<file path="src/rtl/cmp_pkg.sv">
// Shared definitions for the compressor-based multiplier: FSM encoding,
// default widths and the width-compatibility check.
package cmp_pkg;

    typedef enum logic [1:0] {
        IDLE = 2'd0,
        ADD  = 2'd1,
        DONE = 2'd2
    } state_t;

    localparam int W_DEF     = 16;
    localparam int CHUNK_DEF = 4;

    function automatic bit width_ok(input int w, input int chunk);
        return (chunk > 0) && (w >= chunk) && ((w % chunk) == 0);
    endfunction

endpackage

</file>
<file path="src/rtl/cs_resolver_if.sv">
// Row-pair in / resolved-word out handshake bundle for cs_resolver.
interface cs_resolver_if #(
    parameter int W = cmp_pkg::W_DEF
);
    logic         in_valid;
    logic         in_ready;
    logic [W-1:0] in_sum;
    logic [W-1:0] in_carry;
    logic         out_valid;
    logic         out_ready;
    logic [W-1:0] out_data;
    logic         out_ovf;

    modport master (
        output in_valid, in_sum, in_carry, out_ready,
        input  in_ready, out_valid, out_data, out_ovf
    );

    modport slave (
        input  in_valid, in_sum, in_carry, out_ready,
        output in_ready, out_valid, out_data, out_ovf
    );
endinterface

</file>
<file path="src/rtl/cs_resolver_cpa_chunk.sv">
// CHUNK-bit ripple-carry adder made of full-adder cells.
module cpa_chunk #(
    parameter int CHUNK = cmp_pkg::CHUNK_DEF
) (
    input  logic [CHUNK-1:0] a,
    input  logic [CHUNK-1:0] b,
    input  logic             cin,
    output logic [CHUNK-1:0] s,
    output logic             cout
);
    logic [CHUNK:0] cy;

    assign cy[0] = cin;

    for (genvar i = 0; i < CHUNK; i++) begin : g_fa
        assign s[i]    = a[i] ^ b[i] ^ cy[i];
        assign cy[i+1] = (a[i] & b[i]) | (cy[i] & (a[i] ^ b[i]));
    end

    assign cout = cy[CHUNK];
endmodule

</file>
<file path="src/rtl/cs_resolver.sv">
// Iterative carry-propagate resolver: folds the sum/carry rows into one
// binary word, CHUNK bits per clock, through a single reused ripple adder.
module cs_resolver
    import cmp_pkg::*;
#(
    parameter int W     = W_DEF,
    parameter int CHUNK = CHUNK_DEF
) (
    input logic         clk,
    input logic         rst,
    cs_resolver_if.slave bus
);
    localparam int N     = W / CHUNK;
    localparam int IDX_W = (N > 1) ? $clog2(N) : 1;

    if (!width_ok(W, CHUNK)) begin : g_width_check
        $error("cs_resolver: W must be a non-zero multiple of CHUNK");
    end

    state_t            state;
    logic [IDX_W-1:0]  idx;
    logic              c;
    logic [W-1:0]      sum_q;
    logic [W-1:0]      carry_q;
    logic [W-1:0]      res_q;
    logic              ovf_q;
    logic              in_ready_q;
    logic              out_valid_q;

    logic [CHUNK-1:0]  a_chunk;
    logic [CHUNK-1:0]  b_chunk;
    logic [CHUNK-1:0]  s_chunk;
    logic              cout_chunk;

    assign a_chunk = sum_q[idx*CHUNK +: CHUNK];
    assign b_chunk = carry_q[idx*CHUNK +: CHUNK];

    cpa_chunk #(.CHUNK(CHUNK)) u_cpa (
        .a    (a_chunk),
        .b    (b_chunk),
        .cin  (c),
        .s    (s_chunk),
        .cout (cout_chunk)
    );

    // Operand rows are plain data and keep their value through reset;
    // everything observable at the ports is cleared.
    always_ff @(posedge clk) begin
        if (rst) begin
            state       <= IDLE;
            idx         <= '0;
            c           <= 1'b0;
            res_q       <= '0;
            ovf_q       <= 1'b0;
            in_ready_q  <= 1'b1;
            out_valid_q <= 1'b0;
        end else begin
            case (state)
                IDLE: begin
                    if (bus.in_valid && in_ready_q) begin
                        sum_q      <= bus.in_sum;
                        carry_q    <= bus.in_carry;
                        idx        <= '0;
                        c          <= 1'b0;
                        in_ready_q <= 1'b0;
                        state      <= ADD;
                    end
                end
                ADD: begin
                    res_q[idx*CHUNK +: CHUNK] <= s_chunk;
                    c   <= cout_chunk;
                    idx <= idx + 1'b1;
                    if (idx == IDX_W'(N - 1)) begin
                        ovf_q       <= cout_chunk;
                        out_valid_q <= 1'b1;
                        state       <= DONE;
                    end
                end
                DONE: begin
                    if (bus.out_ready) begin
                        out_valid_q <= 1'b0;
                        in_ready_q  <= 1'b1;
                        state       <= IDLE;
                    end
                end
                default: begin
                    out_valid_q <= 1'b0;
                    in_ready_q  <= 1'b1;
                    state       <= IDLE;
                end
            endcase
        end
    end

    assign bus.in_ready  = in_ready_q;
    assign bus.out_valid = out_valid_q;
    assign bus.out_data  = res_q;
    assign bus.out_ovf   = ovf_q;
endmodule

</file>
<file path="src/flat_wrapper.sv">
// flat-port wrapper written by rule: the top's interface ports become plain ports
module cs_resolver_flat import cmp_pkg::*;
#(
    parameter int W     = W_DEF,
    parameter int CHUNK = CHUNK_DEF
)
  (clk, rst, bus_in_valid, bus_in_sum, bus_in_carry, bus_out_ready, bus_in_ready, bus_out_valid, bus_out_data, bus_out_ovf);
  cs_resolver_if #(.W(W)) bus_i ();
  input logic clk;
  input logic rst;
  input wire logic [$bits(bus_i.in_valid)-1:0] bus_in_valid;
  input wire logic [$bits(bus_i.in_sum)-1:0] bus_in_sum;
  input wire logic [$bits(bus_i.in_carry)-1:0] bus_in_carry;
  input wire logic [$bits(bus_i.out_ready)-1:0] bus_out_ready;
  output wire logic [$bits(bus_i.in_ready)-1:0] bus_in_ready;
  output wire logic [$bits(bus_i.out_valid)-1:0] bus_out_valid;
  output wire logic [$bits(bus_i.out_data)-1:0] bus_out_data;
  output wire logic [$bits(bus_i.out_ovf)-1:0] bus_out_ovf;
  assign bus_i.in_valid = bus_in_valid;
  assign bus_i.in_sum = bus_in_sum;
  assign bus_i.in_carry = bus_in_carry;
  assign bus_i.out_ready = bus_out_ready;
  assign bus_in_ready = bus_i.in_ready;
  assign bus_out_valid = bus_i.out_valid;
  assign bus_out_data = bus_i.out_data;
  assign bus_out_ovf = bus_i.out_ovf;
  cs_resolver #(.W(W), .CHUNK(CHUNK)) u_core (.clk(clk), .rst(rst), .bus(bus_i));
endmodule
</file>
<file path="config.mk">
export PLATFORM = asap7
export DESIGN_NAME = cs_resolver_flat
export DESIGN_NICKNAME = d
export VERILOG_FILES = /design/src/rtl/cmp_pkg.sv /design/src/rtl/cs_resolver_if.sv /design/src/rtl/cs_resolver_cpa_chunk.sv /design/src/rtl/cs_resolver.sv /design/src/flat_wrapper.sv
export SDC_FILE = /design/constraint.sdc
export NUM_CORES = 1
export LEC_CHECK = 0
export ABC_AREA = 0
export BUFFER_PORTS_ARGS = -buffer_cell BUFx2_ASAP7_75t_R
export CAP_MARGIN = 30
export CORE_MARGIN = 1
export CORE_UTILIZATION = 35
export CORNER = BC
export DETAILED_ROUTE_END_ITERATION = 6
export SLEW_MARGIN = 10
export SYNTH_ARGS = -nofsm -noshare
export SYNTH_HDL_FRONTEND = slang
export SYNTH_HIERARCHICAL = 1
export SYNTH_MINIMUM_KEEP_SIZE = 0
export SYNTH_SLANG_ARGS = --single-unit
</file>
<file path="constraint.sdc">
# times in ps, capacitances in fF
create_clock -name clk -period 355 [get_ports clk]
set_clock_uncertainty 15 [all_clocks]
set_input_delay 17.75 -clock clk [delete_from_list [all_inputs] [get_ports clk]]
set_output_delay 17.75 -clock clk [all_outputs]
set_load 2 [all_outputs]
</file>
==> results of run 1 <==
## metal layers
layer / global-route usage (%) / vias up
M7: 0 / -
M6: 0 / 0
M5: 1.796 / 2
M4: 2.368 / 24
M3: 11.50 / 99
M2: 13.23 / 1486
M1: - / 1237
## how the worst min path moves through the flow
stage / cells after the start / start / slack, ps / endpoint
final: 5 / bus_in_valid / 2 / u_core/bus.in_ready
after global routing: 5 / bus_in_valid / 2 / u_core/bus.in_ready
after CTS: 4 / bus_in_valid / -11 / u_core/bus.in_ready
after detailed placement: 2 / bus_in_sum[0] / 19 / u_core/sum_q[0]
after global placement: 2 / bus_in_carry[14] / 18 / u_core/carry_q[14]
after floorplan: 1 / bus_in_carry[14] / 6 / u_core/carry_q[14]
## flip-flops by register name, summed over array words and instances (netlist names)
name / cells
u_core/bus.in_ready: 1
u_core/idx: 2
u_core/carry_q: 16
u_core/c: 1
u_core/bus.out_data: 16
u_core/bus.out_valid: 1
u_core/sum_q: 16
u_core/bus.out_ovf: 1
u_core/state: 2
## kinds of logic after synthesis
logic type               synth area share (%)
buffers and inverters                   11.29
AO/OA/AOI/OAI                           23.46
adder cells (fa/ha/maj)                 2.137
flip-flops                              42.73
AND/OR/NAND/NOR                         20.37
## per-stage QoR
step,util [%],setup slack [ps],instances,hold WS (ps),power (uW)
after global routing,47.94,18.89,520,1.671,764.3
after global placement,39.91,36.72,407,18.46,558.1
after floorplan,-,18.16,289,6.328,531.2
after detailed placement,39.91,32.41,407,18.60,558.5
after CTS,47.74,28.80,517,-11.03,741.4
final,47.94,29.85,520,1.876,739.6
## repair_timing
item / in CTS / in global routing
setup buffers: 0 / 0
hold endpoints to repair: 47 / 13
hold buffers: 102 / 3
resized for setup: 0 / 0
## critical path, delay by kind of cell, from the launching register on
| family | cells | cell delay [ps] |
|---|---|---|
| compound gates | 3 | 41 |
| fa+ha+maj | 4 | 113 |
| buf+inv | 5 | 70 |
| flops | 1 | 64 |
| simple gates | 1 | 11 |
## power by group through the flow
stage	clock network, uW	registers [uW]	logic (uW)
6_report	138	338	263
5_1_grt	146	341	277
4_1_cts	141	338	263
3_5_place_dp	0	347	212
3_3_place_gp	0	348	210
2_1_floorplan	0	341	190
## layout make-up
cell class | instances | share of cell area [%]
multi-input cells | 174 | 34.27
inverters | 42 | 4.152
well taps | 76 | 4.323
repair buffers | 164 | 23.58
clock inverters | 1 | 0.1991
clock buffers | 7 | 1.621
flip-flops and latches | 56 | 31.85
## cell usage after synthesis (all sizes together)
cell,n,share of area [%]
AND4,4,1.1
AND3,1,0.23
AO21,43,11
OR3,14,3.2
DFFHQN,56,43
OR2,10,2.3
NOR2,33,7.6
OA21,3,0.80
OAI21,16,4.9
AOI21,3,0.92
NAND2,23,5.3
AND5,1,0.76
FA,4,2.1
BUF,17,5.7
OA211,17,5.2
INV,42,5.6
AOI211,1,0.46
AO32,1,0.31
==> flow_summary.toml, run 1 <==
[worst_setup_path]
critical_path.reg2reg.startpoint = "u_core/idx[0]"
timing.critical_path.to = "u_core/bus.out_data[3]"
worstPathMaxFanout = 10
timing.critical_path.to_type = "register"
critical-path-max-stage-delay_ps = 64
critical_path.startpoint = "u_core/idx[0]"
setup.worst_path.start_class = "register"
crit_chain = "INVx2 -> OAI21x1 -> AO21x1 -> FAx1 -> INVx3 -> FAx1 -> INVx3 -> FAx1 -> INVx3 -> FAx1 -> INVx3 -> NAND2x1 -> OAI21x1"
r2r_end = "u_core/bus.out_data[3]"
path_class = "register to register"
crit_path_top_delay_cell = "DFFHQNx1"
rrSetupSlack_ps = 30
critPathRequiredTime_ps = 375
r2r.worst_path.cells = 13
worst_ep_arrival_time_ps = 345

[synth]
ys_seq_area_share_pct = 42.73
synthesis.area_um2 = 38.21
synth_seq_cells = 56
post_synth_inst_count = 289
syn_nets = 329
yosysUniqueCellTypes = 25
syn_avg_cell_area_um2 = 0.1322
yosys_warnings = 34

[placement]
placedInstanceArea_um2 = 42.68
gpl.final_weighted_congestion = 0.5293
place.port_buffers = 54
dpl.hpwl_um = 501

[detailed_routing]
postRouteWirelength_um = 713
drtAntennaViolNets = 0
routed-wl-m4_um = 53
first_iter_violations = 60
m3_wirelength_um = 336
detail_route.wl_per_cell_um = 1.371
vias_after_detailed_routing = 2848
drt-m2-wl_um = 298
detail_route.drc_violations = 0
detail_route.first_pass.iterations = 4
viasPerCell = 5.477

[sta]
period_share_pct = 91.59
worst_slew_pin_slew_ps = 125.2
min_period_ps = 325.1
slew-limit-headroom_pct = 60.86
timing_max_transition_violations_final = 0
report.final.hold_viol_count = 0
rsz0062_at_grt = "false"
report.final.setup_viol = 0
fmax_mhz = 3076
totalNegativeSetupSlack_ps = 0

[clock_network]
clk_latency_ps = 44
numCtsBuffers = 5
cts_tree = "built"
cts_htree_levels = 2
root_buffer = "BUFx2"
clkSinkCount = 56
cts-root-to-sink-buffers = 2
clkTransAtPathRegs_ps = 37

[pwr]
internal-power_uw = 508.4
p_seq_share_pct = 45.7
share_comb_of_total_power_pct = 35.6
vdd_ir_drop_max_v = 0.003816
power_frac_clock_pct = 18.7
power.switching_uw = 231.2
power_per_cell_area_nw_per_um2 = 14430
power.leakage_uw = 0.03062
power_switching_share_pct = 31.26

[die]
die_h_um = 12.45
initial_utilization_pct = 35.74
std_cell_rows = 38
die_w_um = 12.45
floorplan.core_area_um2 = 106.9
die_area_um2 = 155.0
top_level_ports = 55

[global_routing]
grt_start_max_net_pins = 65
grt_pass1_wl_um = 1210
overflow = 0
grtUsageTotal_pct = 5.903
first_global_vias = 2827

[run]
cap_viol_max_count = 0

[final_layout]
commonest_non_fill_non_tap_cells_in_the_layout = "BUFx2 (164), DFFHQNx1 (56), NOR2x1 (33), INVx1 (31), AO21x2 (28)"
antenna_cells = 0
seqCellArea_um2 = 16.33
fillCellCount = 601
post_route_cells_drive_above_1_share_pct = 54.50
area_delta_synth_final_pct = 34.15
fin_nets = 483
multi_input_comb_area_um2 = 17.57
stdcell_area_um2 = 51.26
layout.cells.most_common = "BUFx2"

[run_status]
run_status = "completed"

[hold_path]
worst_hold_path_type = "input port to register"
(Power assumes the default switching activity.)
==> inputs of run 2 (changes only) <==
--- a/config.mk
+++ b/config.mk
@@ -12,6 +12,7 @@
 export CORE_UTILIZATION = 35
 export CORNER = BC
 export DETAILED_ROUTE_END_ITERATION = 6
+export GPL_ROUTABILITY_DRIVEN = 0
 export SLEW_MARGIN = 10
 export SYNTH_ARGS = -nofsm -noshare
 export SYNTH_HDL_FRONTEND = slang
==> constraint.sdc (replaced) <==
# times in ps, capacitances in fF
create_clock -name clk -period 355 [get_ports clk]
set_clock_uncertainty 15 [all_clocks]
set_input_delay 71 -clock clk [delete_from_list [all_inputs] [get_ports clk]]
set_output_delay 71 -clock clk [all_outputs]
set_load 2 [all_outputs]
==> flow_summary.toml, run 2 (synthesized netlist as in run 1, its figures left out) <==
[worst_setup_path]
crit_chain = "INVx2 -> OAI21x1 -> AO21x1 -> FAx1 -> INVx3 -> FAx1 -> INVx3 -> FAx1 -> INVx3 -> FAx1 -> INVx3 -> NAND2x1 -> OAI21x1"
critical-path-top-delay-family = "adder cells"
worst_ep_arrival_time_ps = 347
timing.critical_path.to_type = "register"
setup.worst_path.start_class = "register"
worstPathMaxFanout = 10
path_class = "register to register"
critPathRequiredTime_ps = 373
cp.buffers_inverters = 5
critical-path-max-stage-delay_ps = 65
crit_path_top_delay_cell = "DFFHQNx1"

[sta]
rsz0062_at_grt = "false"
report.final.hold_viol_count = 0
worst_slew_pin_slew_ps = 121.7
slew-limit-headroom_pct = 61.97
timing_max_transition_violations_final = 0
totalNegativeSetupSlack_ps = 0
fmax_mhz = 3042
report.final.setup_viol = 0
period_share_pct = 92.61
min_period_ps = 328.8

[final_layout]
stdcell_area_um2 = 43.67
post_route_cells_drive_above_1_share_pct = 40.41
area_delta_synth_final_pct = 14.27
layout.cells.most_common = "BUFx2"
antenna_cells = 0
final-instance-count-excl-fill = 415
fillCellCount = 570
final_util_pct = 40.84
commonest_non_fill_non_tap_cells_in_the_layout = "BUFx2 (60), DFFHQNx1 (56), NOR2x1 (33), INVx1 (31), AO21x2 (28)"
fin_nets = 378

[die]
die_w_um = 12.45
initial_utilization_pct = 35.74
std_cell_rows = 38
top_level_ports = 55
die_h_um = 12.45
floorplan.core_area_um2 = 106.9
die_area_um2 = 155.0

[clock_network]
clkTransAtPathRegs_ps = 36
cts_tree = "built"
numCtsBuffers = 5
cts.repair_timing.setup_buffer_count = 0
clk_latency_ps = 43
cts_htree_levels = 2
ctsResizeCount = 0
clkSinkCount = 56
cts-root-to-sink-buffers = 2
root_buffer = "BUFx2"
hold_buffers = 0

[pwr]
power.switching_uw = 216.2
power_frac_clock_pct = 20.7
p_seq_share_pct = 48.8
power.leakage_uw = 0.02607
power_switching_share_pct = 31.28
power_per_cell_area_nw_per_um2 = 15830
internal-power_uw = 475.0
vdd_ir_drop_max_v = 0.004480
share_comb_of_total_power_pct = 30.5

[global_routing]
first_global_vias = 2366
grt_start_max_net_pins = 65
grtUsageTotal_pct = 5.450
grt_pass1_wl_um = 1079
overflow = 0

[detailed_routing]
postRouteWirelength_um = 656
vias_after_detailed_routing = 2409
viasPerCell = 5.805
detail_route.drc_violations = 0
detail_route.first_pass.iterations = 3
detail_route.wl_per_cell_um = 1.581
first_iter_violations = 63
drtAntennaViolNets = 0

[placement]
dpl.hpwl_um = 499.7
placed_cells_incl_taps = 407
placedInstanceArea_um2 = 42.68
place.port_buffers = 54

[hold_path]
worst_hold_path_type = "input port to register"

[run_status]
run_status = "completed"

[run]
cap_viol_max_count = 0
## run 2: through the flow
stage	hold WS (ps)	total power (uW)	worst slack, ps
after detailed placement	28.20	558.6	29.14
after CTS	21.25	696.9	24.61
final	22.91	691.2	26.25
after global placement	28.54	558.0	36.24
after global routing	20.32	715.5	11.44
after floorplan	26.73	531.2	18.16
## run 2: power groups by stage
stage	Combinational [uW]	Clock, uW	Sequential [uW]
3_5_place_dp	212	0	347
5_1_grt	223	152	341
4_1_cts	212	146	338
6_report	211	143	337
3_3_place_gp	211	0	347
2_1_floorplan	190	0	341
## run 2: path summary, 6_finish.rpt
kind / from / end / slack, ps / depth (start not counted)
max reg2reg: u_core/idx[0] / u_core/bus.out_data[3] / 26 / 13
max: u_core/idx[0] / u_core/bus.out_data[3] / 26 / 13
min: bus_in_sum[2] / u_core/sum_q[2] / 23 / 2
min reg2reg: u_core/bus.out_data[1] / u_core/bus.out_data[1] / 30 / 2
## run 2: layout make-up
type                            count  area, um^2  area share (%)
Clock buffer                        8      0.9914           2.270
Timing Repair Buffer               59       4.432           10.15
Tap cell                           76       2.216           5.075
Multi-Input combinational cell    174       17.57           40.23
Sequential cell                    56       16.33           37.40
Inverter                           42       2.129           4.875
## run 2: metal layers
metal / routed length [um] / GRT usage (%) / up-vias / part of all wire [%]
M7: 0 / 0 / - / 0
M6: 0 / 0 / 0 / 0
M5: 27 / 1.796 / 0 / 4.1
M4: 67 / 2.711 / 25 / 10
M3: 283 / 9.771 / 112 / 43
M2: 277 / 12.64 / 1245 / 42
M1: - / - / 1027 / -
